`src/rtl/mhz_to_1hz.sv`:
```
// Parameterised clock divider: registered 50 %-duty led_clk at CLK_HZ/(2*HALF).
// Define MHZ_TO_1HZ_TICK_EN to add the led_tick pulse output on led_clk rises.
module mhz_to_1hz #(
    parameter int unsigned CLK_HZ = 100_000_000,
    parameter int unsigned OUT_HZ = 1
) (
    input  logic S_clk,
    input  logic Reset,
    output logic led_clk
`ifdef MHZ_TO_1HZ_TICK_EN
    ,
    output logic led_tick
`endif
);

    // Guarded so an OUT_HZ of 0 reaches the parameter check instead of a divide-by-zero.
    localparam int unsigned HALF = (OUT_HZ == 0) ? 0 : CLK_HZ / (2 * OUT_HZ);
    localparam int unsigned CW   = (HALF <= 2) ? 1 : $clog2(HALF);
    localparam logic [CW-1:0] LAST = CW'(HALF - 1);

    if (OUT_HZ == 0 || HALF < 1) begin : g_param_check
        $error("mhz_to_1hz: CLK_HZ must be at least 2*OUT_HZ and OUT_HZ nonzero");
    end

    logic [CW-1:0] cnt;
    logic          wrap;

    always_comb begin
        wrap = (cnt == LAST);
    end

    always_ff @(posedge S_clk or posedge Reset) begin
        if (Reset) begin
            cnt     <= '0;
            led_clk <= 1'b0;
        end else if (wrap) begin
            cnt     <= '0;
            led_clk <= ~led_clk;
        end else begin
            cnt     <= cnt + 1'b1;
        end
    end

`ifdef MHZ_TO_1HZ_TICK_EN
    // Fires on the same edge that raises led_clk, so the pulse lines up with the rise.
    always_ff @(posedge S_clk or posedge Reset) begin
        if (Reset) begin
            led_tick <= 1'b0;
        end else begin
            led_tick <= wrap & ~led_clk;
        end
    end
`endif

endmodule

```
`config.mk`:
```
export PLATFORM = asap7
export DESIGN_NAME = mhz_to_1hz
export DESIGN_NICKNAME = d
export VERILOG_FILES = /design/src/rtl/mhz_to_1hz.sv
export SDC_FILE = /design/constraint.sdc
export NUM_CORES = 1
export LEC_CHECK = 0
export BUFFER_PORTS_ARGS = -buffer_cell BUFx3_ASAP7_75t_R
export CAP_MARGIN = 25
export CORE_AREA = 1 1 9.3 9.5
export CORNER = WC
export DETAILED_ROUTE_END_ITERATION = 8
export DIE_AREA = 0 0 10.3 10.5
export GPL_TIMING_DRIVEN = 0
export SYNTH_ARGS = -nofsm -noshare
export SYNTH_HDL_FRONTEND = slang
export SYNTH_SLANG_ARGS = --single-unit
```
`constraint.sdc`:
```
# times in ps, capacitances in fF
create_clock -name S_clk -period 593 [get_ports S_clk]
set_clock_uncertainty 20 [all_clocks]
set_input_delay 29.65 -clock S_clk [delete_from_list [all_inputs] [get_ports S_clk]]
set_output_delay 29.65 -clock S_clk [all_outputs]
set_load 2 [all_outputs]
```
==> flow_metrics.py, run 1 <==
metrics = {
    "outcome": {
        "status": "completed",
    },
    "clocking": {
        "cts_buffer_depth": 2,
        "tritoncts": "built",
        "ctsHtreeMaxLevel": 1,
        "clk_pin_slew_worst_paths_ps": 69,
        "clk_latency_ps": 76,
        "cts_sinks": 27,
        "cts-root-buf": "BUFx2",
        "cts_made_buffers": 3,
    },
    "global_routing": {
        "grt_pass1_vias": 1218,
        "grt.overflow.total": 0,
        "grt_max_degree": 21,
        "grt_first_pass_wirelength_um": 568,
        "track_usage": 0.0401,
    },
    "power": {
        "peakVddDrop_mv": 0.692,
        "power_leakage_nw": 238,
        "pwr_density_cell_nw_per_um2": 1790,
        "p_total_mw": 0.0447,
    },
    "final_layout": {
        "synthToLayoutAreaGrowth_pct": 18.6,
        "drive_above_1_share": 0.250,
        "fillerInstances": 350,
        "layout_common_cells": "DFFASRHQNx1 (27), TIEHIx1 (27), OR3x1 (14), INVx1 (11), OR4x1 (9)",
        "fin_nets": 163,
        "insertedDiodeCount": 0,
    },
    "timing": {
        "final-max-slew-violation-count": 0,
        "final-hold-violation-count": 0,
        "timing.final.crit_share": 0.790,
        "period_minus_slack_ps": 468,
        "timing.fmax_mhz": 2130,
        "finalSetupViolations": 0,
        "tns_ps": 0,
        "tightest_slew_ps": 111,
        "relSlewSlack": 0.653,
        "setup_ws_ps": 125,
        "rsz0062_at_grt": "false",
    },
    "die": {
        "rows": 31,
        "core_um2": 69.2,
        "die_y_um": 10.5,
        "die_x_um": 10.3,
        "dieArea_um2": 108,
        "pin_count": 3,
        "start_util": 0.304,
    },
    "critical_path": {
        "cpPeakStageDelay_ps": 135,
        "startpoint": "cnt[0]",
        "crit_slowest_cell": "DFFASRHQNx1",
        "crit_type": "register to register",
        "regToRegEndpoint": "cnt[18]",
        "required_ps": 626,
        "path_max_fanout": 6,
        "path_cells": "OR5x2, OR4x1, NOR2x1, XNOR2x2",
        "reg2reg_slack_ps": 125,
        "r2r_start": "cnt[0]",
        "ff2ff_path_depth": 4,
        "worstSetupEndpoint": "cnt[18]",
        "cp-start-kind": "register",
        "worstSetupEndpointType": "register",
        "worst-endpoint-arrival_ps": 502,
    },
    "routing": {
        "routed-wl-m4_um": 10,
        "first_pass_iters": 2,
        "post-route-drc-count": 0,
        "dr_wl_m3_um": 176,
        "drt-m2-wl_um": 143,
        "vias": 1286,
        "drt-initial-drc-count": 46,
        "vias_per_cell": 5.79,
        "routed_wl_um": 338,
        "wire_per_inst_um": 1.52,
        "ant_nets": 0,
    },
    "placed_design": {
        "io_buffers": 2,
        "dp_slack_ps": 138,
        "detailed_place_hpwl_um": 255,
        "gp_congestion": 0.548,
    },
    "hold_path": {
        "hp-class": "input pin to async pin",
    },
    "logic_synthesis": {
        "ys_ff_latch": 27,
        "ys_warn_count": 1,
        "syn-cell-area_um2": 21.0,
        "synth_cells": 124,
        "yosysTopAreaCell": "DFFASRHQNx1",
        "synth_flop_cell": "DFFASRHQNx1",
        "synth_area_per_cell_um2": 0.170,
        "ys_async_sr_fraction": 1.00,
        "yosysUniqueCellTypes": 26,
        "seq_area_frac_synth": 0.486,
        "synth_top_area_share": 0.486,
        "synth.area.top_cells": "DFFASRHQNx1 (49%), AOI211x1 (6.7%), OR3x1 (5.8%)",
    },
    "flow_run": {
        "maxCapViolCount": 0,
    },
}
routing by layer:
metal,vias to the layer above,global-route usage,share of wire
M1,492,-,-
M2,752,0.0929,0.42
M3,35,0.0828,0.52
M4,7,0.00771,0.030
M5,0,0.0109,0.018
M6,0,0,0
M7,-,0,0
worst min path at each step:
stage / start / end / slack [ps] / cells past startpoint
final: Reset / cnt[5] / 4 / 5
after global routing: Reset / cnt[10] / 2 / 5
after CTS: Reset / cnt[21] / 5 / 5
after detailed placement: Reset / cnt[2] / 27 / 2
after global placement: cnt[23] / cnt[23] / 74 / 1
after floorplan: Reset / cnt[0] / 66 / 1
Yosys cell counts (3+ instances only):
| cell type | n |
|---|---|
| AND2x2 | 3 |
| AOI211x1 | 8 |
| DFFASRHQNx1 | 27 |
| INVx1 | 12 |
| NOR2x1 | 8 |
| NOR3x1 | 3 |
| OA21x2 | 5 |
| OR2x2 | 4 |
| OR3x1 | 14 |
| OR4x1 | 9 |
| XNOR2x2 | 4 |
| XOR2x2 | 6 |
kinds of logic (layout without fill, tap and decap cells):
group / Yosys count / in the layout / share of synthesized area
and+or+nand+nor: 56 / 56 / 0.281
xor gates and xnor gates: 10 / 10 / 0.0762
buffers and inverters: 13 / 23 / 0.0319
other: 1 / 27 / 0.00208
DFF: 27 / 27 / 0.486
AOI/OAI and AO/OA: 17 / 17 / 0.122
sequential cells by signal, indices dropped and copies added (netlist names):
| signal | flops |
|---|---|
| cnt | 26 |
| led_clk | 1 |
where the power goes:
group          total (mW)  internal, mW  switching [mW]  leakage [nW]
clock network      0.0177       0.00538          0.0123          3.77
logic             0.00280      0.000668         0.00195           182
registers          0.0242        0.0241               0          52.4
critical path: cells and delay by family (launching register included):
kind | cells | cell delay (ps)
flip-flops | 1 | 135
AND/OR/NAND/NOR | 3 | 244
XOR/XNOR | 1 | 45
final cells by class:
type                    count  area, um^2  share of cell area
tie cells                  27        1.18              0.0473
multi-input cells          83        10.1               0.404
repair buffers              6       0.656              0.0263
plain buffers               1       0.146             0.00584
well taps                  62        1.81              0.0725
clock buffers               4       0.292              0.0117
flip-flops and latches     27        10.2               0.410
inverters                  12       0.539              0.0216
metrics by stage:
stage	instances	instance area, um^2	utilization	hold slack, ps
after global placement	214	24.2	0.349	73.8
final	222	24.9	0.361	4.33
after global routing	222	24.9	0.361	1.66
after floorplan	150	22.2	-	66.1
after detailed placement	215	24.4	0.353	27.3
after CTS	222	24.9	0.361	5.45
timing repair:
| item | in CTS | in global routing |
|---|---|---|
| setup endpoints to repair | 0 | 0 |
| hold buffers | 3 | 0 |
| resized for setup | 0 | 0 |
| setup buffers | 0 | 0 |
| endpoints found under the hold margin | 27 | 0 |
(Power assumes the default switching activity.)
==> inputs of run 2 (changes only) <==
Settings changed: ABC_AREA set to 1, CORE_AREA 1 1 9.3 9.5 to 1 1 10.6 10.8, DIE_AREA 0 0 10.3 10.5 to 0 0 11.6 11.8.
Clock period 593 ps to 479 ps, I/O delays scaled along.
==> flow_metrics.py, run 2 <==
metrics = {
    "timing": {
        "final-hold-violation-count": 0,
        "period_minus_slack_ps": 423,
        "timing.fmax_mhz": 2370,
        "finalSetupViolations": 0,
        "tightest_slew_ps": 114,
        "relSlewSlack": 0.642,
        "tns_ps": 0,
        "final-max-slew-violation-count": 0,
        "rsz0062_at_grt": "false",
        "timing.final.crit_share": 0.882,
    },
    "logic_synthesis": {
        "synth_top_area_share": 0.357,
        "synth_flop_cell": "DFFASRHQNx1",
        "syn-cell-area_um2": 28.7,
        "yosysUniqueCellTypes": 24,
        "synth.area.top_cells": "DFFASRHQNx1 (36%), NOR2x1 (13%), NAND2x1 (10%)",
        "yosys-top-cells-count": "NOR2x1 (43), NAND2x1 (34), DFFASRHQNx1 (27)",
        "ys_warn_count": 1,
        "synth_cells": 203,
        "yosysTopAreaCell": "DFFASRHQNx1",
        "synth_area_per_cell_um2": 0.141,
        "seq_area_frac_synth": 0.357,
        "ys_ff_latch": 27,
        "yosysMostFrequentCell": "NOR2x1",
        "ys_async_sr_fraction": 1.00,
    },
    "clocking": {
        "ctsHtreeMaxLevel": 1,
        "clk_latency_ps": 81,
        "cts_buffer_depth": 2,
        "cts_made_buffers": 3,
        "hold_buffers": 4,
        "ctsResizeCount": 0,
        "cts-root-buf": "BUFx2",
        "cts_setup_buffers": 0,
        "clk_pin_slew_worst_paths_ps": 77,
        "tritoncts": "built",
        "cts_sinks": 27,
    },
    "critical_path": {
        "worst-endpoint-arrival_ps": 459,
        "regToRegEndpoint": "cnt[20]",
        "ff2ff_path_depth": 6,
        "r2r_start": "cnt[0]",
        "crit_type": "register to register",
        "startpoint": "cnt[0]",
        "worstSetupEndpointType": "register",
        "cp-start-kind": "register",
        "reg2reg_slack_ps": 56,
        "path_max_fanout": 6,
        "worstSetupEndpoint": "cnt[20]",
        "required_ps": 516,
    },
    "placed_design": {
        "dp_cells": 304,
        "gp_congestion": 0.583,
        "detailed_place_hpwl_um": 386,
        "dpl-instance-area_um2": 32.3,
        "io_buffers": 2,
    },
    "routing": {
        "vias_per_cell": 5.43,
        "first_pass_iters": 3,
        "wire_per_inst_um": 1.53,
        "ant_nets": 0,
        "routed_wl_um": 477,
        "drt-initial-drc-count": 22,
        "vias": 1694,
        "post-route-drc-count": 0,
    },
    "final_layout": {
        "fin_nets": 243,
        "insertedDiodeCount": 0,
        "layout_common_cells": "NOR2x1 (43), NAND2x1 (34), DFFASRHQNx1 (27), TIEHIx1 (27)",
        "drive_above_1_share": 0.242,
        "final_area_um2": 32.9,
        "final_common_cell": "NOR2x1",
        "largest_register": "cnt",
        "final_cells": 312,
        "reg_top3": "cnt (26), led_clk (1)",
        "largest_reg_flops": 26,
        "synthToLayoutAreaGrowth_pct": 14.8,
    },
    "global_routing": {
        "grt_pass1_vias": 1595,
        "grt_first_pass_wirelength_um": 788,
        "grt_max_degree": 17,
        "grt.overflow.total": 0,
        "track_usage": 0.0452,
    },
    "power": {
        "pwr_density_cell_nw_per_um2": 1720,
        "p_total_mw": 0.0567,
        "peakVddDrop_mv": 0.777,
        "power_leakage_nw": 325,
    },
    "die": {
        "rows": 36,
        "pin_count": 3,
        "die_x_um": 11.6,
        "die_y_um": 11.8,
        "core_um2": 92.9,
        "dieArea_um2": 137,
        "start_util": 0.309,
    },
    "flow_run": {
        "maxCapViolCount": 0,
    },
    "hold_path": {
        "hp-class": "input pin to async pin",
    },
    "outcome": {
        "status": "completed",
    },
}
[run 2: cell count changes after synthesis, moves of 4 or more]
cell	delta
AOI211x1	-8
AND2x2	+11
OAI21x1	+6
NAND2x1	+32
AOI21x1	+5
NAND3x1	+14
NOR2x2	+5
XOR2x2	+4
OR4x1	-9
OR3x1	-14
OR2x2	-4
NOR2x1	+35
[run 2: cell families after synthesis]
group	count (synthesis)	synth area share
AND/OR/NAND/NOR	122	0.437
flip-flops	27	0.357
buffers and inverters	20	0.0427
AO/OA/AOI/OAI	17	0.0717
XOR/XNOR	16	0.0900
other	1	0.00153
[run 2: worst min path at each step]
| stage | endpoint | slack [ps] |
|---|---|---|
| floorplan | cnt[0] | 60 |
| global route | cnt[12] | 10 |
| detailed placement | cnt[13] | 29 |
| finish | cnt[11] | 16 |
| global placement | cnt[0] | 69 |
| CTS | cnt[12] | 11 |
[run 2: layout make-up]
cell class / count / area [um^2]
Buffer: 5 / 0.554
Clock buffer: 3 / 0.219
Clock inverter: 1 / 0.0875
Fill cell: 457 / 60.0
Inverter: 15 / 0.685
Multi-Input combinational cell: 155 / 17.2
Sequential cell: 27 / 10.2
Tap cell: 72 / 2.10
Tie cell: 27 / 1.18
Timing Repair Buffer: 7 / 0.671
[run 2: per-stage QoR]
stage / utilization / setup WS, ps / hold slack, ps
detailed placement: 0.348 / 61.9 / 29.1
finish: 0.354 / 56.4 / 16.0
global placement: 0.345 / 62.2 / 68.8
floorplan: - / 98.8 / 60.4
global route: 0.354 / 34.6 / 9.81
CTS: 0.354 / 51.5 / 10.9
[run 2: power breakdown]
group	leakage, nW	switching, mW	internal [mW]
Clock	4.24	0.0172	0.00609
Combinational	268	0.00240	0.000827
Sequential	52.4	0	0.0299
Total	325	0.0196	0.0368
[run 2: worst max-delay path, cell delays in order (launching register included)]
cell and delay (ps):
DFFASRHQNx1 125, NOR2x2 44, NAND2x2 51, NOR2x2 44, NAND3x1 64, OAI21x1 29, NOR2x1 18
[run 2: layer usage]
metal	global-route usage	wire length [um]	vias to the layer above
M2	0.107	205	958
M6	0	0	0
M7	0	0	-
M5	0.00460	2	0
M4	0.0122	29	5
M3	0.0947	240	52
M1	-	-	679
==> inputs of run 3 (changes only) <==
Settings changed: CTS_BUF_LIST set to BUFx8_ASAP7_75t_R.
Clock period 479 ps to 460 ps, I/O delays scaled along.
==> flow_metrics.py, run 3 (same netlist as run 2, synthesis figures left out) <==
metrics = {
    "outcome": {
        "status": "completed",
    },
    "die": {
        "die_y_um": 11.8,
        "rows": 36,
        "core_um2": 92.9,
        "dieArea_um2": 137,
        "pin_count": 3,
        "die_x_um": 11.6,
        "start_util": 0.309,
    },
    "final_layout": {
        "fin_nets": 243,
        "largest_register": "cnt",
        "drive_above_1_share": 0.242,
        "insertedDiodeCount": 0,
        "reg_top3": "cnt (26), led_clk (1)",
        "final_cells": 312,
        "final_common_cell": "NOR2x1",
        "largest_reg_flops": 26,
        "layout_common_cells": "NOR2x1 (43), NAND2x1 (34), DFFASRHQNx1 (27), TIEHIx1 (27)",
        "synthToLayoutAreaGrowth_pct": 15.8,
    },
    "clocking": {
        "clk_pin_slew_worst_paths_ps": 29,
        "ctsHtreeMaxLevel": 1,
        "ctsResizeCount": 0,
        "hold_buffers": 4,
        "cts-root-buf": "BUFx8",
        "cts_setup_buffers": 0,
        "cts_made_buffers": 3,
        "cts_sinks": 27,
        "cts_buffer_depth": 2,
        "clk_latency_ps": 67,
        "tritoncts": "built",
    },
    "critical_path": {
        "path_max_fanout": 6,
        "startpoint": "cnt[0]",
        "reg2reg_slack_ps": 45,
        "worstSetupEndpointType": "register",
        "ff2ff_path_depth": 6,
        "worst-endpoint-arrival_ps": 437,
        "required_ps": 482,
        "r2r_start": "cnt[0]",
        "cp-start-kind": "register",
        "crit_type": "register to register",
        "regToRegEndpoint": "cnt[12]",
        "worstSetupEndpoint": "cnt[12]",
    },
    "placed_design": {
        "detailed_place_hpwl_um": 386,
        "gp_congestion": 0.583,
        "io_buffers": 2,
        "dp_cells": 304,
    },
    "hold_path": {
        "hp-class": "input pin to async pin",
    },
    "global_routing": {
        "grt_pass1_vias": 1603,
        "track_usage": 0.0457,
        "grt_max_degree": 17,
        "grt_first_pass_wirelength_um": 797,
        "grt.overflow.total": 0,
    },
    "routing": {
        "post-route-drc-count": 0,
        "routed_wl_um": 481,
        "ant_nets": 0,
        "wire_per_inst_um": 1.54,
        "vias": 1698,
        "drt-initial-drc-count": 28,
        "dr_wl_m3_um": 243,
        "routed-wl-m4_um": 27,
        "drt-m2-wl_um": 207,
        "vias_per_cell": 5.44,
        "first_pass_iters": 3,
        "top_layer": "M5",
    },
    "power": {
        "peakVddDrop_mv": 1.10,
        "power_leakage_nw": 332,
        "pwr_density_cell_nw_per_um2": 2150,
    },
    "timing": {
        "finalSetupViolations": 0,
        "final-max-slew-violation-count": 0,
        "rsz0062_at_grt": "false",
        "timing.fmax_mhz": 2410,
        "final-hold-violation-count": 0,
        "tns_ps": 0,
        "relSlewSlack": 0.644,
        "period_minus_slack_ps": 415,
        "tightest_slew_ps": 114,
        "timing.final.crit_share": 0.902,
    },
    "flow_run": {
        "maxCapViolCount": 0,
    },
}
## run 3: cell type report
cell class	instances	area, um^2
Tie cell	27	1.18
Multi-Input combinational cell	155	17.2
Timing Repair Buffer	7	0.671
Clock inverter	1	0.0875
Buffer	5	0.554
Tap cell	72	2.10
Inverter	15	0.685
Sequential cell	27	10.2
Fill cell	457	59.7
Clock buffer	3	0.525
## run 3: through the flow
step                hold slack [ps]  instance area, um^2  utilization  setup WS, ps  power, mW
finish                         25.0                 33.2        0.357          45.1     0.0715
global route                   28.6                 33.2        0.357          28.5     0.0750
CTS                            24.9                 33.2        0.357          44.0     0.0735
detailed placement             28.1                 32.3        0.348          42.9     0.0355
global placement               68.8                 32.1        0.345          43.2     0.0350
floorplan                      59.5                 29.8            -          79.8     0.0346
## run 3: where the power goes
group | switching [mW] | internal, mW
logic | 0.00252 | 0.000851
registers | 0 | 0.0313
clock network | 0.0181 | 0.0183
## run 3: metal layers
metal  global-route usage  vias up
M1                      -      679
M2                  0.108      964
M3                 0.0963       53
M4                 0.0105        2
M5                0.00644        0
M6                      0        0
M7                      0        -
## run 3: worst min-delay path by stage
stage / start / to / slack [ps] / cells past startpoint
6_report: Reset / cnt[18] / 25 / 5
5_1_grt: Reset / cnt[19] / 29 / 5
4_1_cts: Reset / cnt[21] / 25 / 5
3_5_place_dp: Reset / cnt[13] / 28 / 2
3_3_place_gp: cnt[0] / cnt[0] / 69 / 0
2_1_floorplan: Reset / cnt[0] / 59 / 1
## run 3: worst max-delay path, stage by stage, from the launching register on
cell         delay, ps
DFFASRHQNx1        111
NOR2x2              44
NAND2x2             51
NOR2x2              43
NAND3x1             64
OAI21x1             32
NOR2x1              19
